The PDK used here is ASAP7 with modified .lib files: the timing, capacitance and power values were changed, while the .lef, .gds and wire RC files are unchanged. All results below are for the modified .lib, and differ from what the original PDK gives.

**config.mk**
```make
export PLATFORM = asap7
export DESIGN_NAME = ir_control_unit
export DESIGN_NICKNAME = d
export VERILOG_FILES = /design/src/rtl/ir_control_unit.sv
export SDC_FILE = /design/constraint.sdc
export NUM_CORES = 1
export LEC_CHECK = 0
export BC_NLDM_LIB_FILES = /design/modified/asap7sc7p5t_AO_RVT_FF_nldm_211120.lib /design/modified/asap7sc7p5t_INVBUF_RVT_FF_nldm_220122.lib /design/modified/asap7sc7p5t_OA_RVT_FF_nldm_211120.lib /design/modified/asap7sc7p5t_SIMPLE_RVT_FF_nldm_211120.lib /design/modified/asap7sc7p5t_SEQ_RVT_FF_nldm_220123.lib
export BUFFER_PORTS_ARGS = -buffer_cell BUFx2_ASAP7_75t_R
export CAP_MARGIN = 20
export CORE_ASPECT_RATIO = 1.75
export CORE_MARGIN = 1
export CORE_UTILIZATION = 30
export CORNER = BC
export DETAILED_ROUTE_END_ITERATION = 16
export GPL_ROUTABILITY_DRIVEN = 0
export GPL_TIMING_DRIVEN = 0
export PLACE_DENSITY = 0.55
export SYNTH_ARGS = -nofsm -noshare
export SYNTH_HDL_FRONTEND = slang
export SYNTH_SLANG_ARGS = --single-unit
```
**constraint.sdc**
```tcl
# times in ps, capacitances in fF
create_clock -name clock -period 195 [get_ports clock]
set_input_delay 58.5 -clock clock [delete_from_list [all_inputs] [get_ports clock]]
set_output_delay 58.5 -clock clock [all_outputs]
set_load 2 [all_outputs]
```
**src/rtl/ir_control_unit.sv**
```systemverilog
// ir_control_unit
//   Multi-cycle sequencer for the single-accumulator CPU. Walks each
//   instruction through FETCH -> DECODE -> (MEM | EXEC) and drives the
//   instruction register, PC, accumulator and memory handshake. Only one
//   instruction is in flight at a time.
//
// Ports
//   clock, reset          rising-edge clock, asynchronous active-high reset
//   run                   enable, sampled in IDLE and at instruction boundaries
//   opcode[3:0]           decoded opcode from the instruction register
//   zero_flag             accumulator == 0
//   mem_ready             memory completes the current request this cycle
//   mem_req, mem_we       memory request (held until mem_ready) and write qualifier
//   addr_sel              0 = PC addresses memory, 1 = target_address
//   ir_load, pc_inc       fetch-complete strobes
//   pc_load, acc_load     jump and accumulator-write strobes
//   alu_op[2:0]           0 PASS, 1 ADD, 2 SUB, 3 AND, 4 OR
//   halted                core stopped; only reset leaves this state
//   bus_error             sticky memory-timeout flag
//   illegal_op            one-cycle pulse on an undefined opcode in DECODE
//   retired[CNT_W-1:0]    completed-instruction count, wrapping
module ir_control_unit #(
  parameter int MEM_TIMEOUT  = 16,
  parameter bit ILLEGAL_HALT = 1'b0,
  parameter int CNT_W        = 16
) (
  input  logic             clock,
  input  logic             reset,
  input  logic             run,
  input  logic [3:0]       opcode,
  input  logic             zero_flag,
  input  logic             mem_ready,
  output logic             mem_req,
  output logic             mem_we,
  output logic             addr_sel,
  output logic             ir_load,
  output logic             pc_inc,
  output logic             pc_load,
  output logic             acc_load,
  output logic [2:0]       alu_op,
  output logic             halted,
  output logic             bus_error,
  output logic             illegal_op,
  output logic [CNT_W-1:0] retired
);

  localparam logic [3:0] OP_NOP   = 4'h0;
  localparam logic [3:0] OP_LOAD  = 4'h1;
  localparam logic [3:0] OP_STORE = 4'h2;
  localparam logic [3:0] OP_ADD   = 4'h3;
  localparam logic [3:0] OP_SUB   = 4'h4;
  localparam logic [3:0] OP_AND   = 4'h5;
  localparam logic [3:0] OP_OR    = 4'h6;
  localparam logic [3:0] OP_JUMP  = 4'h7;
  localparam logic [3:0] OP_JZ    = 4'h8;
  localparam logic [3:0] OP_HALT  = 4'hF;

  localparam logic [2:0] ALU_PASS = 3'd0;
  localparam logic [2:0] ALU_ADD  = 3'd1;
  localparam logic [2:0] ALU_SUB  = 3'd2;
  localparam logic [2:0] ALU_AND  = 3'd3;
  localparam logic [2:0] ALU_OR   = 3'd4;

  // The wait counter only ever needs to reach MEM_TIMEOUT-1.
  localparam int WAIT_W = (MEM_TIMEOUT > 1) ? $clog2(MEM_TIMEOUT) : 1;
  localparam logic [WAIT_W-1:0] WAIT_LAST =
    WAIT_W'((MEM_TIMEOUT > 0) ? MEM_TIMEOUT - 1 : 0);

  typedef enum logic [2:0] {
    ST_IDLE,
    ST_FETCH,
    ST_DECODE,
    ST_MEM,
    ST_EXEC,
    ST_HALT
  } state_t;

  state_t            state;
  state_t            state_n;
  logic [WAIT_W-1:0] wait_cnt;
  logic              wait_expired;
  logic              boundary;
  logic              timeout;

  function automatic logic [2:0] alu_sel(input logic [3:0] op);
    case (op)
      OP_ADD:  alu_sel = ALU_ADD;
      OP_SUB:  alu_sel = ALU_SUB;
      OP_AND:  alu_sel = ALU_AND;
      OP_OR:   alu_sel = ALU_OR;
      default: alu_sel = ALU_PASS;
    endcase
  endfunction

  function automatic logic is_illegal(input logic [3:0] op);
    is_illegal = (op >= 4'h9) && (op <= 4'hE);
  endfunction

  // mem_ready in the last allowed cycle still wins over the timeout.
  assign wait_expired = (MEM_TIMEOUT != 0) && (wait_cnt == WAIT_LAST);

  // State register
  always_ff @(posedge clock or posedge reset) begin
    if (reset) begin
      state <= ST_IDLE;
    end else begin
      state <= state_n;
    end
  end

  // Next-state logic; boundary marks the cycle an instruction retires
  always_comb begin
    state_n  = state;
    boundary = 1'b0;
    timeout  = 1'b0;
    case (state)
      ST_IDLE: begin
        if (run) state_n = ST_FETCH;
      end
      ST_FETCH: begin
        if (mem_ready) begin
          state_n = ST_DECODE;
        end else if (wait_expired) begin
          timeout = 1'b1;
          state_n = ST_HALT;
        end
      end
      ST_DECODE: begin
        case (opcode)
          OP_NOP, OP_JUMP, OP_JZ:         boundary = 1'b1;
          OP_LOAD, OP_STORE:              state_n  = ST_MEM;
          OP_ADD, OP_SUB, OP_AND, OP_OR:  state_n  = ST_EXEC;
          OP_HALT:                        state_n  = ST_HALT;
          default: begin
            if (ILLEGAL_HALT) state_n  = ST_HALT;
            else              boundary = 1'b1;
          end
        endcase
      end
      ST_MEM: begin
        if (mem_ready) begin
          boundary = 1'b1;
        end else if (wait_expired) begin
          timeout = 1'b1;
          state_n = ST_HALT;
        end
      end
      ST_EXEC: begin
        boundary = 1'b1;
      end
      ST_HALT: begin
        state_n = ST_HALT;
      end
      default: begin
        state_n = ST_IDLE;
      end
    endcase
    if (boundary) state_n = run ? ST_FETCH : ST_IDLE;
  end

  // Wait counter restarts on every entry into FETCH or MEM
  always_ff @(posedge clock or posedge reset) begin
    if (reset) begin
      wait_cnt <= '0;
    end else if ((MEM_TIMEOUT != 0) && (state == ST_FETCH || state == ST_MEM)
                 && (state_n == state)) begin
      wait_cnt <= wait_cnt + WAIT_W'(1);
    end else begin
      wait_cnt <= '0;
    end
  end

  always_ff @(posedge clock or posedge reset) begin
    if (reset) begin
      retired   <= '0;
      bus_error <= 1'b0;
    end else begin
      if (boundary) retired   <= retired + CNT_W'(1);
      if (timeout)  bus_error <= 1'b1;
    end
  end

  // Outputs: request/select/alu_op/halted follow the state; strobes also
  // depend on the inputs of the current cycle.
  always_comb begin
    mem_req    = 1'b0;
    mem_we     = 1'b0;
    addr_sel   = 1'b0;
    ir_load    = 1'b0;
    pc_inc     = 1'b0;
    pc_load    = 1'b0;
    acc_load   = 1'b0;
    alu_op     = ALU_PASS;
    halted     = 1'b0;
    illegal_op = 1'b0;
    case (state)
      ST_FETCH: begin
        mem_req = 1'b1;
        ir_load = mem_ready;
        pc_inc  = mem_ready;
      end
      ST_DECODE: begin
        pc_load    = (opcode == OP_JUMP) || ((opcode == OP_JZ) && zero_flag);
        illegal_op = is_illegal(opcode);
      end
      ST_MEM: begin
        mem_req  = 1'b1;
        addr_sel = 1'b1;
        mem_we   = (opcode == OP_STORE);
        acc_load = mem_ready && (opcode == OP_LOAD);
      end
      ST_EXEC: begin
        alu_op   = alu_sel(opcode);
        acc_load = 1'b1;
      end
      ST_HALT: begin
        halted = 1'b1;
      end
      default: ;
    endcase
  end

endmodule

```
**asap7_excerpts/config.mk**
```make
# From asap7/config.mk (excerpt)
# The design's config.mk overrides what is set with ?=.
export DONT_USE_CELLS          = *x1p*_ASAP7* *xp*_ASAP7*
export DONT_USE_CELLS          += SDF* ICG*
export IO_PLACER_H             ?= M4
export IO_PLACER_V             ?= M5
export MIN_ROUTING_LAYER       ?= M2
export MIN_CLK_ROUTING_LAYER   ?= M4
export MAX_ROUTING_LAYER       ?= M7
```
**asap7_excerpts/tech.lef**
```lef
# From asap7/lef/asap7_tech_1x_201209.lef (excerpt)
LAYER M1
  TYPE ROUTING ;
  DIRECTION VERTICAL ;
  PITCH 0.036 ;
  WIDTH 0.018 ;
END M1
LAYER M2
  TYPE ROUTING ;
  DIRECTION HORIZONTAL ;
  WIDTH 0.018 ;
  PITCH 0.045 0.036 ;
END M2
LAYER M3
  TYPE ROUTING ;
  DIRECTION VERTICAL ;
  PITCH 0.036 ;
  WIDTH 0.018 ;
END M3
LAYER M4
  TYPE ROUTING ;
  DIRECTION HORIZONTAL ;
  PITCH 0.048 ;
  WIDTH 0.024 ;
END M4
LAYER M5
  TYPE ROUTING ;
  DIRECTION VERTICAL ;
  PITCH 0.048 ;
  WIDTH 0.024 ;
END M5
LAYER M6
  TYPE ROUTING ;
  DIRECTION HORIZONTAL ;
  PITCH 0.064 ;
  WIDTH 0.032 ;
END M6
LAYER M7
  TYPE ROUTING ;
  DIRECTION VERTICAL ;
  PITCH 0.064 ;
  WIDTH 0.032 ;
  TYPE ROUTING ;
  DIRECTION VERTICAL ;
END M7
# From asap7/lef/asap7sc7p5t_28_R_1x_220121a.lef (excerpt)
SITE asap7sc7p5t
  CLASS CORE ;
  SIZE 0.054 BY 0.270 ;
END asap7sc7p5t
```
**asap7_excerpts/setRC.tcl**
```tcl
# From asap7/setRC.tcl (excerpt)
# kohm/um and fF/um, for estimates until the routed wires are extracted.
set_layer_rc -layer M2 -resistance 4.62311E-02 -capacitance 1.84542E-01
set_layer_rc -layer M3 -resistance 3.63251E-02 -capacitance 1.53955E-01
set_layer_rc -layer M4 -resistance 2.03083E-02 -capacitance 1.89434E-01
set_layer_rc -layer M5 -resistance 1.93005E-02 -capacitance 1.71593E-01
set_layer_rc -layer M6 -resistance 1.18619E-02 -capacitance 1.76146E-01
set_layer_rc -layer M7 -resistance 1.25311E-02 -capacitance 1.47030E-01
set_wire_rc -signal -resistance 3.23151E-02 -capacitance 1.73323E-01
set_wire_rc -clock -resistance 5.13971E-02 -capacitance 1.44549E-01
```
**asap7_excerpts/modified/cells.lib**
```liberty
/* modified .lib: these are not the original PDK's values */
/* An excerpt, not the whole library; the values are the modified ones that the flow read. It holds,
   for a selection of cell families, the type with the most total area after synthesis of the first
   run. It also covers part of the worst setup path after synthesis of the first run. Delay tables
   are given for some arcs of that path, cut to the rows and columns near its slews and loads.
   Further tables are examples, with their first few index points only. Units and nominal
   conditions, the same in each file, are given once. Everything else is left out. */
/* /design/modified/asap7sc7p5t_AO_RVT_FF_nldm_211120.lib (modified) */
library (asap7sc7p5t_AO_RVT_FF_nldm_211120) {
  delay_model : table_lookup;
  capacitive_load_unit (1,ff);
  leakage_power_unit : "1pW";
  time_unit : "1ps";
  voltage_unit : "1V";
  input_threshold_pct_fall : 50;
  input_threshold_pct_rise : 50;
  nom_voltage : 0.77;
  output_threshold_pct_fall : 50;
  output_threshold_pct_rise : 50;
  slew_lower_threshold_pct_fall : 10;
  slew_lower_threshold_pct_rise : 10;
  slew_upper_threshold_pct_fall : 90;
  slew_upper_threshold_pct_rise : 90;
  lu_table_template (delay_template_7x7_x1) {
    variable_1 : input_net_transition;
    variable_2 : total_output_net_capacitance;
  }
  cell (AO211x2_ASAP7_75t_R) {
    area : 0.23328;
    pin (Y) {
      direction : output;
      function : "(A1 * A2) + (B) + (C)";
      timing () {
        related_pin : "A1";
        timing_sense : positive_unate;
        timing_type : combinational;
        cell_fall (delay_template_7x7_x1) {
          index_1 ("20, 40");
          index_2 ("1.44, 2.88, 5.76");
          values ( \
            "16.5485, 18.654, 22.1649", \
            "18.46, 20.6445, 24.1969" \
          );
        }
      }
    }
    pin (A1) {
      direction : input;
      capacitance : 1.20884;
      rise_capacitance : 1.19;
      fall_capacitance : 1.20884;
    }
    pin (A2) {
      direction : input;
      capacitance : 1.14549;
      rise_capacitance : 1.13461;
      fall_capacitance : 1.14549;
    }
    pin (B) {
      direction : input;
      capacitance : 1.09358;
      rise_capacitance : 1.07505;
      fall_capacitance : 1.09358;
    }
    pin (C) {
      direction : input;
      capacitance : 1.14232;
      rise_capacitance : 1.14232;
      fall_capacitance : 1.13989;
    }
  }
  cell (AO21x1_ASAP7_75t_R) {
    area : 0.08748;
    leakage_power () {
      value : 77.0942;
    }
    pin (Y) {
      direction : output;
      function : "(A1 * A2) + (B)";
    }
    pin (A1) {
      direction : input;
      capacitance : 0.75021;
      rise_capacitance : 0.75021;
      fall_capacitance : 0.740032;
    }
    pin (A2) {
      direction : input;
      capacitance : 0.767349;
      rise_capacitance : 0.767349;
      fall_capacitance : 0.767141;
    }
    pin (B) {
      direction : input;
      capacitance : 0.7677;
      rise_capacitance : 0.75845;
      fall_capacitance : 0.7677;
    }
  }
}
/* /design/modified/asap7sc7p5t_INVBUF_RVT_FF_nldm_220122.lib (modified) */
library (asap7sc7p5t_INVBUF_RVT_FF_nldm_211120) {
  lu_table_template (delay_template_7x7_x1) {
    variable_1 : input_net_transition;
    variable_2 : total_output_net_capacitance;
  }
  cell (BUFx6f_ASAP7_75t_R) {
    area : 0.1458;
    leakage_power () {
      value : 180.042;
    }
    pin (Y) {
      direction : output;
      function : "A";
      timing () {
        related_pin : "A";
        timing_sense : positive_unate;
        timing_type : combinational;
        cell_fall (delay_template_7x7_x1) {
          index_1 ("10, 20");
          index_2 ("2.88, 5.76, 11.52");
          values ( \
            "12.2959, 13.7854, 16.3254", \
            "15.1254, 16.6379, 19.1314" \
          );
        }
      }
    }
    pin (A) {
      direction : input;
      capacitance : 1.61312;
      rise_capacitance : 1.61312;
      fall_capacitance : 1.60884;
    }
  }
  cell (INVx1_ASAP7_75t_R) {
    area : 0.04374;
    leakage_power () {
      value : 25.1145;
    }
    pin (Y) {
      direction : output;
      function : "!A";
    }
    pin (A) {
      direction : input;
      capacitance : 0.574321;
      rise_capacitance : 0.57429;
      fall_capacitance : 0.574321;
    }
  }
  cell (INVx2_ASAP7_75t_R) {
    area : 0.05832;
    pin (Y) {
      direction : output;
      function : "!A";
      timing () {
        related_pin : "A";
        timing_sense : negative_unate;
        timing_type : combinational;
        cell_rise (delay_template_7x7_x1) {
          index_1 ("40, 80, 160");
          index_2 ("2.88, 5.76, 11.52");
          values ( \
            "17.4928, 24.7573, 35.5018", \
            "23.5921, 33.2667, 47.8033", \
            "32.0574, 45.146, 64.7996" \
          );
        }
      }
    }
    pin (A) {
      direction : input;
      capacitance : 1.10918;
      rise_capacitance : 1.10837;
      fall_capacitance : 1.10918;
    }
  }
}
/* /design/modified/asap7sc7p5t_OA_RVT_FF_nldm_211120.lib (modified) */
library (asap7sc7p5t_OA_RVT_FF_nldm_211120) {
  lu_table_template (delay_template_7x7_x1) {
    variable_1 : input_net_transition;
    variable_2 : total_output_net_capacitance;
  }
  cell (OA211x2_ASAP7_75t_R) {
    area : 0.11664;
    leakage_power () {
      value : 109.87;
    }
    pin (Y) {
      direction : output;
      function : "(A1 * B * C) + (A2 * B * C)";
      timing () {
        related_pin : "A1";
        timing_sense : positive_unate;
        timing_type : combinational;
        cell_rise (delay_template_7x7_x1) {
          index_1 ("5, 10");
          index_2 ("1.44, 2.88, 5.76");
          values ( \
            "17.8103, 20.464, 24.847", \
            "19.1164, 21.6821, 26.0861" \
          );
        }
      }
    }
    pin (A1) {
      direction : input;
      capacitance : 0.535754;
      rise_capacitance : 0.531273;
      fall_capacitance : 0.535754;
    }
    pin (A2) {
      direction : input;
      capacitance : 0.564715;
      rise_capacitance : 0.564366;
      fall_capacitance : 0.564715;
    }
    pin (B) {
      direction : input;
      capacitance : 0.432647;
      rise_capacitance : 0.432647;
      fall_capacitance : 0.425988;
    }
    pin (C) {
      direction : input;
      capacitance : 0.442788;
      rise_capacitance : 0.442788;
      fall_capacitance : 0.434751;
    }
  }
}
/* /design/modified/asap7sc7p5t_SIMPLE_RVT_FF_nldm_211120.lib (modified) */
library (asap7sc7p5t_SIMPLE_RVT_FF_nldm_250407) {
  lu_table_template (delay_template_7x7) {
    variable_1 : input_net_transition;
    variable_2 : total_output_net_capacitance;
  }
  power_lut_template (power_template_7x7) {
    variable_1 : input_transition_time;
    variable_2 : total_output_net_capacitance;
  }
  cell (AND3x1_ASAP7_75t_R) {
    area : 0.08748;
    cell_leakage_power : 65.7719;
    leakage_power () {
      value : 65.7719;
    }
    pin (Y) {
      direction : output;
      function : "(A * B * C)";
      internal_power () {
        related_pin : "C";
        rise_power (power_template_7x7) {
          index_1 ("5, 10, 20");
          index_2 ("0.72, 1.44");
          values ( \
            "0.517839, 0.531901", \
            "0.502569, 0.51648", \
            "0.488402, 0.497503" \
          );
        }
      }
    }
    pin (A) {
      direction : input;
      capacitance : 0.522658;
      rise_capacitance : 0.521938;
      fall_capacitance : 0.522658;
    }
    pin (B) {
      direction : input;
      capacitance : 0.489958;
      rise_capacitance : 0.489958;
      fall_capacitance : 0.481021;
    }
    pin (C) {
      direction : input;
      capacitance : 0.516334;
      rise_capacitance : 0.516334;
      fall_capacitance : 0.506782;
    }
  }
  cell (AND4x1_ASAP7_75t_R) {
    area : 0.10206;
    pin (Y) {
      direction : output;
      function : "(A * B * C * D)";
      timing () {
        related_pin : "A";
        timing_sense : positive_unate;
        timing_type : combinational;
        cell_rise (delay_template_7x7) {
          index_1 ("20, 40");
          index_2 ("1.44, 2.88");
          values ( \
            "17.4447, 20.7201", \
            "20.0548, 23.4251" \
          );
        }
      }
    }
    pin (A) {
      direction : input;
      capacitance : 0.526072;
      rise_capacitance : 0.52511;
      fall_capacitance : 0.526072;
    }
    pin (B) {
      direction : input;
      capacitance : 0.491087;
      rise_capacitance : 0.491087;
      fall_capacitance : 0.482653;
    }
    pin (C) {
      direction : input;
      capacitance : 0.489689;
      rise_capacitance : 0.489689;
      fall_capacitance : 0.480506;
    }
    pin (D) {
      direction : input;
      capacitance : 0.504045;
      rise_capacitance : 0.504045;
      fall_capacitance : 0.494278;
    }
  }
  cell (NAND2x1_ASAP7_75t_R) {
    area : 0.08748;
    cell_leakage_power : 78.8646;
    leakage_power () {
      value : 78.8646;
    }
    pin (Y) {
      direction : output;
      function : "(!A) + (!B)";
      timing () {
        related_pin : "A";
        timing_sense : negative_unate;
        timing_type : combinational;
        cell_rise (delay_template_7x7) {
          index_1 ("5, 10, 20");
          index_2 ("0.72, 1.44, 2.88");
          values ( \
            "8.22024, 10.3426, 14.4683", \
            "9.95762, 12.0927, 16.2464", \
            "13.032, 15.5724, 19.8898" \
          );
        }
      }
    }
    pin (A) {
      direction : input;
      capacitance : 0.949502;
      rise_capacitance : 0.949502;
      fall_capacitance : 0.919873;
    }
    pin (B) {
      direction : input;
      capacitance : 0.950884;
      rise_capacitance : 0.949467;
      fall_capacitance : 0.950884;
    }
  }
  cell (NOR2x1_ASAP7_75t_R) {
    area : 0.08748;
    cell_leakage_power : 26.1476;
    leakage_power () {
      value : 26.1476;
    }
    pin (Y) {
      direction : output;
      function : "(!A * !B)";
      timing () {
        related_pin : "B";
        timing_sense : negative_unate;
        timing_type : combinational;
        cell_fall (delay_template_7x7) {
          index_1 ("10, 20, 40");
          index_2 ("2.88, 5.76, 11.52");
          values ( \
            "13.0824, 20.1551, 34.0934", \
            "16.2347, 23.4118, 37.4002", \
            "20.8077, 29.6963, 44.0755" \
          );
        }
      }
    }
    pin (A) {
      direction : input;
      capacitance : 1.01318;
      rise_capacitance : 0.979058;
      fall_capacitance : 1.01318;
    }
    pin (B) {
      direction : input;
      capacitance : 1.0269;
      rise_capacitance : 1.0269;
      fall_capacitance : 1.02507;
    }
  }
  cell (OR3x1_ASAP7_75t_R) {
    area : 0.08748;
    cell_leakage_power : 37.8595;
    leakage_power () {
      value : 37.8595;
    }
    pin (Y) {
      direction : output;
      function : "(A) + (B) + (C)";
    }
    pin (A) {
      direction : input;
      capacitance : 0.784434;
      rise_capacitance : 0.784434;
      fall_capacitance : 0.78296;
    }
    pin (B) {
      direction : input;
      capacitance : 0.735824;
      rise_capacitance : 0.721752;
      fall_capacitance : 0.735824;
    }
    pin (C) {
      direction : input;
      capacitance : 0.775522;
      rise_capacitance : 0.759796;
      fall_capacitance : 0.775522;
    }
  }
  cell (OR5x1_ASAP7_75t_R) {
    area : 0.11664;
    pin (Y) {
      direction : output;
      function : "(A) + (B) + (C) + (D) + (E)";
      timing () {
        related_pin : "C";
        timing_sense : positive_unate;
        timing_type : combinational;
        cell_fall (delay_template_7x7) {
          index_1 ("5, 10");
          index_2 ("1.44, 2.88, 5.76");
          values ( \
            "19.7486, 22.8416, 27.9378", \
            "20.3146, 23.4056, 28.5028" \
          );
        }
      }
    }
    pin (A) {
      direction : input;
      capacitance : 0.680808;
      rise_capacitance : 0.680808;
      fall_capacitance : 0.678523;
    }
    pin (B) {
      direction : input;
      capacitance : 0.626974;
      rise_capacitance : 0.613301;
      fall_capacitance : 0.626974;
    }
    pin (C) {
      direction : input;
      capacitance : 0.624569;
      rise_capacitance : 0.610232;
      fall_capacitance : 0.624569;
    }
    pin (D) {
      direction : input;
      capacitance : 0.625056;
      rise_capacitance : 0.609606;
      fall_capacitance : 0.625056;
    }
    pin (E) {
      direction : input;
      capacitance : 0.673979;
      rise_capacitance : 0.657545;
      fall_capacitance : 0.673979;
    }
  }
  cell (TIEHIx1_ASAP7_75t_R) {
    area : 0.04374;
    cell_leakage_power : 0.804307;
    leakage_power () {
      value : 0.804307;
    }
    pin (H) {
      direction : output;
      function : "1";
    }
  }
  cell (XNOR2x1_ASAP7_75t_R) {
    area : 0.17496;
    pin (Y) {
      direction : output;
      function : "(A * B) + (!A * !B)";
      timing () {
        related_pin : "B";
        timing_sense : non_unate;
        timing_type : combinational;
        cell_rise (delay_template_7x7) {
          index_1 ("10, 20");
          index_2 ("0.72, 1.44");
          values ( \
            "8.17564, 9.98844", \
            "9.85374, 11.9699" \
          );
        }
      }
    }
    pin (A) {
      direction : input;
      capacitance : 1.96703;
      rise_capacitance : 1.9148;
      fall_capacitance : 1.96703;
    }
    pin (B) {
      direction : input;
      capacitance : 1.98811;
      rise_capacitance : 1.97139;
      fall_capacitance : 1.98811;
    }
  }
  cell (XNOR2x2_ASAP7_75t_R) {
    area : 0.16038;
    cell_leakage_power : 152.821;
    leakage_power () {
      value : 152.821;
    }
    pin (Y) {
      direction : output;
      function : "(A * B) + (!A * !B)";
      internal_power () {
        related_pin : "B";
        rise_power (power_template_7x7) {
          index_1 ("5, 10, 20");
          index_2 ("1.44, 2.88");
          values ( \
            "1.67845, 1.70494", \
            "1.66242, 1.68732", \
            "1.6527, 1.6781" \
          );
        }
      }
    }
    pin (A) {
      direction : input;
      capacitance : 1.26622;
      rise_capacitance : 1.25872;
      fall_capacitance : 1.26622;
    }
    pin (B) {
      direction : input;
      capacitance : 1.18678;
      rise_capacitance : 1.18678;
      fall_capacitance : 1.07431;
    }
  }
}
/* /design/modified/asap7sc7p5t_SEQ_RVT_FF_nldm_220123.lib (modified) */
library (asap7sc7p5t_SEQ_RVT_FF_nldm_220123) {
  lu_table_template (delay_template_7x7) {
    variable_1 : input_net_transition;
    variable_2 : total_output_net_capacitance;
  }
  power_lut_template (passive_power_template_7x1) {
    variable_1 : input_transition_time;
  }
  cell (DFFASRHQNx1_ASAP7_75t_R) {
    area : 0.37908;
    leakage_power () {
      value : 202.111;
    }
    pin (QN) {
      direction : output;
      function : "IQN";
      timing () {
        related_pin : "CLK";
        timing_sense : non_unate;
        timing_type : rising_edge;
        cell_fall (delay_template_7x7) {
          index_1 ("5, 10, 20");
          index_2 ("2.88, 5.76, 11.52");
          values ( \
            "51.4323, 62.0289, 79.1183", \
            "53.124, 63.7174, 80.8061", \
            "56.209, 66.803, 83.8888" \
          );
        }
      }
    }
    pin (CLK) {
      direction : input;
      capacitance : 0.412585;
      rise_capacitance : 0.412585;
      fall_capacitance : 0.412426;
      internal_power () {
        when : "(!D * !RESETN * !SETN * !QN)";
        rise_power (passive_power_template_7x1) {
          index_1 ("5, 10");
          values ( \
            "0.658965, 0.64943" \
          );
        }
      }
    }
    pin (D) {
      direction : input;
      capacitance : 0.511212;
      rise_capacitance : 0.511212;
      fall_capacitance : 0.508819;
    }
    pin (RESETN) {
      direction : input;
      capacitance : 0.658385;
      rise_capacitance : 0.658385;
      fall_capacitance : 0.656248;
    }
    pin (SETN) {
      direction : input;
      capacitance : 0.954857;
      rise_capacitance : 0.95293;
      fall_capacitance : 0.954857;
    }
    ff (IQN,IQNN) {
      clear : "!SETN";
      clocked_on : "CLK";
      next_state : "!D";
      preset : "!RESETN";
    }
  }
}
```
# results with the modified .lib
Cells and area after synthesis of the first run, for the excerpt's cell types
{"lib_cell": "DFFASRHQNx1", "n": 24, "area_um2": 9.098}
{"lib_cell": "XNOR2x2", "n": 8, "area_um2": 1.283}
{"lib_cell": "XNOR2x1", "n": 7, "area_um2": 1.225}
{"lib_cell": "AND3x1", "n": 13, "area_um2": 1.137}
{"lib_cell": "INVx1", "n": 25, "area_um2": 1.094}
{"lib_cell": "OR3x1", "n": 10, "area_um2": 0.875}
{"lib_cell": "AND4x1", "n": 7, "area_um2": 0.714}
{"lib_cell": "AO21x1", "n": 7, "area_um2": 0.612}
{"lib_cell": "OA211x2", "n": 4, "area_um2": 0.467}
{"lib_cell": "BUFx6f", "n": 3, "area_um2": 0.437}
{"lib_cell": "OR5x1", "n": 3, "area_um2": 0.350}
{"lib_cell": "NOR2x1", "n": 3, "area_um2": 0.262}
{"lib_cell": "AO211x2", "n": 1, "area_um2": 0.233}
{"lib_cell": "INVx2", "n": 3, "area_um2": 0.175}
{"lib_cell": "NAND2x1", "n": 1, "area_um2": 0.087}
{"lib_cell": "TIEHIx1", "n": 1, "area_um2": 0.044}
{"lib_cell": "types not in the excerpt (11)", "n": 31, "area_um2": 3.324}
{"lib_cell": "all cells", "n": 151, "area_um2": 21.418}

Slew, load and delay along the worst setup path after synthesis of the first run
OpenSTA, ideal clock, no wires.
{"block": "synth_path_start", "path_kind": "register to register", "launch_clock_arrival_ps": 0.0}
{"lib_cell": "DFFASRHQNx1", "pins": "CLK -> QN", "edges": "rise -> fall", "input_slew_ps": 0.0, "load_cap_fF": 6.14, "cell_delay_ps": 61.5, "out_arrival_ps": 61.5}
{"lib_cell": "INVx2", "pins": "A -> Y", "edges": "fall -> rise", "input_slew_ps": 46.4, "load_cap_fF": 3.46, "cell_delay_ps": 20.0, "out_arrival_ps": 81.5}
{"lib_cell": "AND4x1", "pins": "A -> Y", "edges": "rise -> rise", "input_slew_ps": 24.4, "load_cap_fF": 1.78, "cell_delay_ps": 18.8, "out_arrival_ps": 100.3}
{"lib_cell": "NOR2x1", "pins": "B -> Y", "edges": "rise -> fall", "input_slew_ps": 11.7, "load_cap_fF": 4.83, "cell_delay_ps": 18.4, "out_arrival_ps": 118.7}
{"lib_cell": "AO211x2", "pins": "A1 -> Y", "edges": "fall -> fall", "input_slew_ps": 30.2, "load_cap_fF": 3.01, "cell_delay_ps": 19.8, "out_arrival_ps": 138.5}
{"lib_cell": "BUFx6f", "pins": "A -> Y", "edges": "fall -> fall", "input_slew_ps": 10.1, "load_cap_fF": 8.33, "cell_delay_ps": 15.0, "out_arrival_ps": 153.5}
{"lib_cell": "OR5x1", "pins": "C -> Y", "edges": "fall -> fall", "input_slew_ps": 9.7, "load_cap_fF": 1.99, "cell_delay_ps": 21.5, "out_arrival_ps": 174.9}
{"lib_cell": "XNOR2x1", "pins": "B -> Y", "edges": "fall -> rise", "input_slew_ps": 10.9, "load_cap_fF": 0.51, "cell_delay_ps": 7.8, "out_arrival_ps": 182.7}
{"block": "synth_capture", "t_arrival_ps": 182.7, "t_required_ps": 178.2, "slack_ps": -4.5}

# results with the modified .lib
==> results of run 1 <==
## state kept, by name (all words and copies together) (netlist names)
| name | cells |
|---|---|
| wait_cnt | 4 |
| bus_error | 1 |
| state | 3 |
| retired | 16 |
## logic make-up (layout without fill, tap and decap cells)
group,after synthesis,count (layout),synth area share [%]
AOI/OAI and AO/OA,19,19,9.87
buffers and inverters,33,87,8.71
other,1,24,0.204
xor gates and xnor gates,19,19,14.8
DFF,24,24,42.5
and+or+nand+nor,55,55,24.0
## power by group
| group | internal [mW] | switching (mW) | leakage (nW) | total (mW) |
|---|---|---|---|---|
| Combinational | 0.500 | 0.268 | 11.6 | 0.768 |
| Sequential | 0.507 | 0.0568 | 2.94 | 0.563 |
| Clock | 0.0799 | 0.0494 | 0.203 | 0.129 |
| Total | 1.09 | 0.374 | 14.8 | 1.46 |
## worst max-delay path by stage
stage | from | endpoint | slack (ps) | cells after the start
after floorplan | state[1]$_DFF_PP0_ | retired[14]$_DFFE_PP0P_ | -2 | 7
after global routing | state[0]$_DFF_PP0_ | pc_load | -29 | 4
after CTS | state[0]$_DFF_PP0_ | pc_load | -26 | 4
after global placement | opcode[2] | retired[14]$_DFFE_PP0P_ | -26 | 8
after detailed placement | opcode[2] | retired[14]$_DFFE_PP0P_ | -27 | 8
final | state[0]$_DFF_PP0_ | pc_load | -26 | 4
## stage by stage
step,TNS (ps),cell area (µm²),hold slack [ps]
6_report,-269,30.4,29.2
5_1_grt,-370,30.4,28.4
4_1_cts,-261,29.8,29.0
3_5_place_dp,-233,27.6,47.0
3_3_place_gp,-231,27.6,46.3
2_1_floorplan,-2.15,22.6,45.6
## Yosys cell counts
cell	count	area share, %
OR2x2	4	1.6
AND5x1	2	1.1
AO221x1	1	0.68
OR3x1	10	4.1
INVx4	1	0.41
XOR2x2	3	2.2
BUFx2	1	0.34
AND2x2	7	2.9
OR4x1	5	2.4
OA21x2	3	1.4
AND4x1	7	3.3
AND3x1	13	5.3
XNOR2x1	7	5.7
INVx1	25	5.1
XNOR2x2	8	6.0
AO21x1	7	2.9
OA211x2	4	2.2
OR5x1	3	1.6
TIEHIx1	1	0.20
INVx2	3	0.82
OAI21x1	3	1.6
DFFASRHQNx1	24	42
NAND2x1	1	0.41
NOR2x1	3	1.2
BUFx6f	3	2.0
XOR2x1	1	0.82
AO211x2	1	1.1
## worst max-delay path: stages (launching register included)
cell	delay, ps
DFFASRHQNx1	57
NAND2x1	23
NOR2x1	17
OA21x2	15
BUFx3	12
## final cells by class
class | count | area, µm² | area share, %
Buffer | 4 | 0.700 | 2.30
Clock buffer | 4 | 0.394 | 1.29
Inverter | 29 | 1.40 | 4.60
Multi-Input combinational cell | 93 | 10.9 | 36.0
Sequential cell | 24 | 9.10 | 29.9
Tap cell | 82 | 2.39 | 7.87
Tie cell | 24 | 1.05 | 3.45
Timing Repair Buffer | 50 | 4.43 | 14.6
## timing repair
item,4_1_cts,5_1_grt
cloned,1,0
resized for setup,27,6
setup buffers,9,4
setup endpoints to repair,25,26
hold buffers,0,0
pin swaps,13,5
## metal layers
metal / wire length, µm / share of wire [%]
M4: 29 / 6.9
M3: 237 / 57
M2: 133 / 32
M5: 18 / 4.3
M7: 0 / 0
M6: 0 / 0
==> impl_metrics.tcl, run 1 <==
set metrics [dict create \
    ys_ff_latch 24 \
    r2r_setup_slack_ps -12 \
    wl_um 418 \
    powerDensity_nw_per_um2 48000 \
    fin_util_pct 43.5 \
    die-width_um 8.39 \
    rows 41 \
    drive_gt1_share_pct 43.0 \
    first_iter_violations 31 \
    htree_levels 1 \
    firstDrtPassIters 2 \
    failed_checks "negative setup slack" \
    pre_cts_slack_ps -26.6 \
    cts.sinks 24 \
    clockRootBuffer "BUFx4" \
    area_growth_pct 41.9 \
    layout.cells.non_filler 310 \
    insertion_delay_ps 36 \
    layout_common_cells "DFFASRHQNx1, TIEHIx1, BUFx2" \
    power_mw 1.46 \
    cts_tree "done" \
    layout.nets 238 \
    ant_nets 0 \
    yosys_warnings 1 \
    leakage_nw 14.8 \
    rsz0062_at_grt "true" \
    maxCapViolations 0 \
    max-clock-path-buffers 2 \
    start_util_pct 30.6 \
    maxSlewViolCount 0 \
    grtUsageTotal_pct 4.73 \
    critPathMaxFanout 4 \
    finClkSkew_ps 1.56 \
    netlist_area_um2 21.4 \
    clkTransAtPathRegs_ps 15 \
    io_pins 38 \
    syn_inst 151 \
    syn_area_per_cell_um2 0.142 \
    gr-max-usage-layer "M3" \
    required_ps 137 \
    hold_violations 0 \
    max_freq_mhz 4530 \
    crit_path_end_kind "output port" \
    start_kind "flop" \
    globalRoutem3Util_pct 10.9 \
    die_area_um2 111 \
    reg2reg_to "retired[14]$_DFFE_PP0P_" \
    use_m2_pct 8.25 \
    dp.cells 292 \
    min-delay-start "run" \
    finalSetupViolations 22 \
    hold_path_depth 2 \
    grt-ovfl-total 0 \
    cts_buffers 3 \
    grt_max_degree 25 \
    ys_types 27 \
    timing.final.ws_setup_ps -26.0 \
    wl_per_cell_um 1.35 \
    io_buffers 36 \
    core_um2 69.9 \
    via_count 1563 \
    drc 0 \
    grt_pass1_wl_um 682 \
    slew_headroom_pct 54.9 \
    use_m4_pct 1.42 \
    fin_crit_sh_pct 113 \
    crit_type "reg -> out" \
    via_per_inst 5.04 \
    crit_arrival_ps 162 \
    tightest_slew_ps 144 \
    fillers 380 \
    seq_area_frac_synth_pct 42.5 \
    antenna_cells_inserted 0 \
    hold_end "state[0]$_DFF_PP0_" \
    reg2reg_from "state[1]$_DFF_PP0_" \
    die_h_um 13.2 \
    irDropWorstVdd_mv 8.19 \
    min_period_ps 221 \
    status "finished with violations" \
    r2r_cells 9 \
    hold_class "in -> reg" \
    grt_pass1_vias 1558 \
    dpl.hpwl_um 328 \
]
No activity file was read; power rests on OpenSTA's default activity.
==> run 2: changes to the inputs <==
--- a/config.mk
+++ b/config.mk
@@ -12,9 +12,11 @@
 export CORE_MARGIN = 1
 export CORE_UTILIZATION = 30
 export CORNER = BC
+export CTS_BUF_LIST = BUFx2_ASAP7_75t_R
 export DETAILED_ROUTE_END_ITERATION = 16
 export GPL_ROUTABILITY_DRIVEN = 0
 export GPL_TIMING_DRIVEN = 0
+export HOLD_SLACK_MARGIN = 10.0
 export PLACE_DENSITY = 0.55
 export SYNTH_ARGS = -nofsm -noshare
 export SYNTH_HDL_FRONTEND = slang
# results with the modified .lib
==> run 2 against run 1 <==
Largest power group unchanged. Register-to-register slack about the same. Critical path type unchanged. The run still ends with negative setup slack unresolved. Clock skew up 0.95 ps. Sequential cell count unchanged.
==> impl_metrics.tcl, run 2 (same netlist as run 1, synthesis figures left out) <==
set metrics [dict create \
    antenna_cells_inserted 0 \
    start_util_pct 30.6 \
    comb_power_share_pct 53.9 \
    placed_cell_area_um2 27.6 \
    leakage_nw 14.7 \
    fin_crit_sh_pct 112 \
    pre_cts_slack_ps -26.6 \
    critical_path.cell_chain "NAND2x1, NOR2x1, OA21x2, BUFx3" \
    maxSlewViolCount 0 \
    largest-register "retired" \
    timing.final.ws_setup_ps -23.6 \
    layout.nets 238 \
    ant_nets 0 \
    intPower_mw 1.05 \
    hold_violations 0 \
    clock_power_share_pct 6.7 \
    wl_um 418 \
    grt_pass1_vias 1558 \
    irDropWorstVdd_mv 7.67 \
    cts.sinks 24 \
    dpl.hpwl_um 328 \
    crit_type "reg -> out" \
    fin_area_um2 30.3 \
    crit_path_end_kind "output port" \
    power_mw 1.42 \
    p_seq_share_pct 39.4 \
    die_h_um 13.2 \
    die_area_um2 111 \
    critPathMaxFanout 4 \
    finClkSkew_ps 2.51 \
    final_common_cell "BUFx2" \
    powerDensity_nw_per_um2 47000 \
    max_freq_mhz 4570 \
    io_buffers 36 \
    clockRootBuffer "BUFx2" \
    first_iter_violations 31 \
    clkTransAtPathRegs_ps 22 \
    reg.largest.list "retired (16), wait_cnt (4), state (3)" \
    crit_family "flip-flops" \
    max-clock-path-buffers 2 \
    power.net_switching_uw 373 \
    finalSetupViolations 23 \
    firstDrtPassIters 2 \
    io_pins 38 \
    drc 0 \
    grt_max_degree 25 \
    crit_arrival_ps 160 \
    rows 41 \
    rsz0062_at_grt "true" \
    grt_pass1_wl_um 681 \
    cts_buffers 3 \
    status "finished with violations" \
    path_buf_inv 1 \
    cts_tree "done" \
    maxCapViolations 0 \
    tightest_slew_ps 144 \
    layout_common_cells "BUFx2, DFFASRHQNx1, TIEHIx1" \
    via_per_inst 5.06 \
    cp_slowest_cell "DFFASRHQNx1" \
    switching_share_pct 26.2 \
    core_um2 69.9 \
    insertion_delay_ps 32 \
    grt-ovfl-total 0 \
    holdWs_ps 32.1 \
    failed_checks "negative setup slack" \
    wl_per_cell_um 1.35 \
    die-width_um 8.39 \
    grtUsageTotal_pct 4.71 \
    required_ps 137 \
    area_growth_pct 41.5 \
    slowest_delay_ps 59 \
    start_kind "flop" \
    slew_headroom_pct 54.9 \
    setup_tns_ps -244 \
    hold_class "in -> reg" \
    via_count 1569 \
    drive_gt1_share_pct 43.0 \
    min_period_ps 219 \
    htree_levels 1 \
    largest_reg_flops 16 \
]
run 2: area by class of cell:
type / count / area (µm²)
Fill cell: 380 / 39.6
Multi-Input combinational cell: 93 / 10.9
Sequential cell: 24 / 9.10
Timing Repair Buffer: 50 / 4.43
Tap cell: 82 / 2.39
Inverter: 29 / 1.40
Tie cell: 24 / 1.05
Buffer: 4 / 0.700
Clock buffer: 4 / 0.292
run 2: worst register-to-register path, stage delays in order (launching register included):
cell         delay [ps]
DFFASRHQNx1          53
BUFx3                20
INVx3                 8
AND4x1               18
BUFx3                13
NOR2x2               13
AO211x2              23
BUFx6f               15
OR5x1                22
XNOR2x1               9
run 2: repair_timing:
action | CTS | global route
setup buffers | 9 | 4
hold buffers | 0 | 0
endpoints found under the setup margin | 26 | 26
pin swaps | 13 | 5
resized for setup | 27 | 6
cloned | 1 | 0
run 2: final timing paths:
path	from	endpoint	slack, ps	depth (start not counted)
setup / recovery	state[0]$_DFF_PP0_	pc_load	-24	4
hold / removal	run	state[0]$_DFF_PP0_	32	2
setup reg to reg	state[1]$_DFF_PP0_	retired[14]$_DFFE_PP0P_	-12	9
hold reg to reg	wait_cnt[2]$_DFF_PP0_	wait_cnt[2]$_DFF_PP0_	48	2
max in group asynchronous	reset	wait_cnt[3]$_DFF_PP0_	116	2
min in group asynchronous	reset	retired[9]$_DFFE_PP0P_	56	2
run 2: through the flow:
step | cells | util (%)
after floorplan | 174 | -
after CTS | 306 | 42.4
after global placement | 292 | 39.5
after global routing | 310 | 43.3
after detailed placement | 292 | 39.5
final | 310 | 43.3
run 2: layer usage:
metal	wire (µm)	vias to the layer above	part of all wire, %	global-route usage (%)
M1	-	624	-	-
M2	132	865	32	8.25
M3	237	61	57	10.9
M4	30	19	7.2	1.42
M5	17	0	4.1	2.16
M6	0	0	0	0
M7	0	-	0	0
run 2: power by group through the flow:
stage,registers (mW),clock network [mW],logic (mW)
2_1_floorplan,0.578,0,0.443
3_3_place_gp,0.589,0,0.587
3_5_place_dp,0.590,0,0.588
4_1_cts,0.572,0.0984,0.703
5_1_grt,0.566,0.101,0.794
6_report,0.561,0.0957,0.768
==> run 3: changes to the inputs <==
--- a/config.mk
+++ b/config.mk
@@ -6,7 +6,7 @@
 export NUM_CORES = 1
 export LEC_CHECK = 0
 export BC_NLDM_LIB_FILES = /design/modified/asap7sc7p5t_AO_RVT_FF_nldm_211120.lib /design/modified/asap7sc7p5t_INVBUF_RVT_FF_nldm_220122.lib /design/modified/asap7sc7p5t_OA_RVT_FF_nldm_211120.lib /design/modified/asap7sc7p5t_SIMPLE_RVT_FF_nldm_211120.lib /design/modified/asap7sc7p5t_SEQ_RVT_FF_nldm_220123.lib
-export BUFFER_PORTS_ARGS = -buffer_cell BUFx2_ASAP7_75t_R
+export BUFFER_PORTS_ARGS = -buffer_cell BUFx4_ASAP7_75t_R
 export CAP_MARGIN = 20
 export CORE_ASPECT_RATIO = 1.75
 export CORE_MARGIN = 1
# results with the modified .lib
==> run 3 against run 2 <==
Clock power decreased by 14%. Fmax increased by 0.21%. Highest routed layer unchanged. Critical endpoint unchanged. Setup slack improved by 0.46 ps. Hold slack improved by 5.6 ps. Global-route usage increased by 0.56 points. Routed wire length increased by 7.9%. The run still ends with negative setup slack unresolved.
==> impl_metrics.tcl, run 3 (same netlist as run 1, synthesis figures left out) <==
set metrics [dict create \
    status "finished with violations" \
    failed_checks "negative setup slack" \
    crit_type "reg -> out" \
    io_buffers 36 \
    die-width_um 8.39 \
    crit_family "flip-flops" \
    grt_pass1_wl_um 760 \
    start_util_pct 30.6 \
    setup_tns_ps -219 \
    firstDrtPassIters 2 \
    via_count 1671 \
    layout.cells.non_filler 317 \
    reg.largest.list "retired (16), wait_cnt (4), state (3)" \
    tightest_slew_ps 146 \
    grtUsageTotal_pct 5.27 \
    layout_common_cells "DFFASRHQNx1, TIEHIx1, BUFx4" \
    fin_util_pct 46.3 \
    path_buf_inv 1 \
    via_per_inst 5.27 \
    io_pins 38 \
    finalSetupViolations 20 \
    antenna_cells_inserted 0 \
    cts_tree "done" \
    cts.sinks 24 \
    max_freq_mhz 4580 \
    area_growth_pct 51.3 \
    hold_buffers 0 \
    hold_violations 0 \
    largest-register "retired" \
    crit_path_end_kind "output port" \
    slowest_delay_ps 60 \
    wl_per_cell_um 1.42 \
    wl_um 451 \
    max-clock-path-buffers 2 \
    grt-ovfl-total 0 \
    ant_nets 0 \
    layout.nets 246 \
    drive_gt1_share_pct 46.4 \
    fin_crit_sh_pct 112 \
    clkTransAtPathRegs_ps 22 \
    cp_slowest_cell "DFFASRHQNx1" \
    drc 0 \
    maxSlewViolCount 0 \
    m3WireLength_um 265 \
    die_area_um2 111 \
    drt-m2-wl_um 137 \
    powerDensity_nw_per_um2 48400 \
    holdWs_ps 37.6 \
    rows 41 \
    irDropWorstVdd_mv 7.14 \
    required_ps 137 \
    insertion_delay_ps 31 \
    hold_class "in -> reg" \
    crit_arrival_ps 160 \
    pre_cts_slack_ps -29.9 \
    rsz0062_at_grt "true" \
    grt_pass1_vias 1673 \
    grt_max_degree 25 \
    m4_length_um 31 \
    leakage_nw 16.6 \
    htree_levels 1 \
    slew_headroom_pct 54.4 \
    start_kind "flop" \
    fillers 389 \
    critPathMaxFanout 4 \
    critical_path.cell_chain "NAND2x1, NOR2x2, OA21x2, BUFx6f" \
    clockRootBuffer "BUFx2" \
    maxCapViolations 0 \
    dp.cells 292 \
    finClkSkew_ps 2.57 \
    first_iter_violations 7 \
    timing.final.ws_setup_ps -23.2 \
    min_period_ps 218 \
    core_um2 69.9 \
    cts_buffers 3 \
    largest_reg_flops 16 \
    die_h_um 13.2 \
    dpl.hpwl_um 335 \
]
[run 3: changes by cell type in the layout (fill, tap and decap cells not counted), sizes merged]
cell and change:
BUF +7
[run 3: timing repair]
| item | CTS | global route |
|---|---|---|
| gates resized for setup | 38 | 7 |
| setup buffers | 20 | 4 |
| pin swaps | 15 | 13 |
| endpoints found under the setup margin | 25 | 31 |
| cloned | 1 | 0 |
| hold endpoints to repair | 0 | 0 |
[run 3: per-stage QoR]
| step | total power, mW | cell area (µm²) |
|---|---|---|
| 5_1_grt | 1.61 | 32.4 |
| 4_1_cts | 1.54 | 32.0 |
| 6_report | 1.57 | 32.4 |
| 2_1_floorplan | 1.02 | 22.6 |
| 3_5_place_dp | 1.25 | 28.7 |
| 3_3_place_gp | 1.25 | 28.7 |
[run 3: layer usage]
metal | GRT usage [%] | vias to the layer above | share of wire, %
M1 | - | 636 | -
M2 | 9.36 | 939 | 30
M3 | 12.4 | 80 | 59
M4 | 1.42 | 16 | 6.9
M5 | 2.24 | 0 | 3.5
M6 | 0 | 0 | 0
M7 | 0 | - | 0
[run 3: final cells by class]
class                      instances  area (µm²)  area share, %
tap                               82        2.39           7.38
sequential                        24        9.10           28.1
multi-input combinational         93        11.2           34.5
clock buffer                       3       0.219          0.675
inverter                          29        1.44           4.46
tie                               24        1.05           3.24
buffer                             4       0.700           2.16
timing repair buffer              58        6.33           19.5
[run 3: report_power, final]
part	total, mW	internal (mW)	leakage [nW]	switching [mW]
combinational	0.925	0.631	13.5	0.294
clock	0.0820	0.0362	0.0900	0.0458
sequential	0.561	0.505	2.94	0.0567
[run 3: final timing paths]
| check | from | end | slack (ps) | cells past startpoint |
|---|---|---|---|---|
| worst max-delay path | state[2]$_DFF_PP0_ | pc_load | -23 | 4 |
| worst min-delay path | run | state[0]$_DFF_PP0_ | 38 | 2 |
| worst max register to register | state[2]$_DFF_PP0_ | retired[15]$_DFFE_PP0P_ | -7 | 8 |
| worst min register to register | wait_cnt[2]$_DFF_PP0_ | wait_cnt[2]$_DFF_PP0_ | 48 | 2 |
| max in group asynchronous | reset | retired[4]$_DFFE_PP0P_ | 109 | 2 |
| min in group asynchronous | reset | retired[2]$_DFFE_PP0P_ | 61 | 2 |
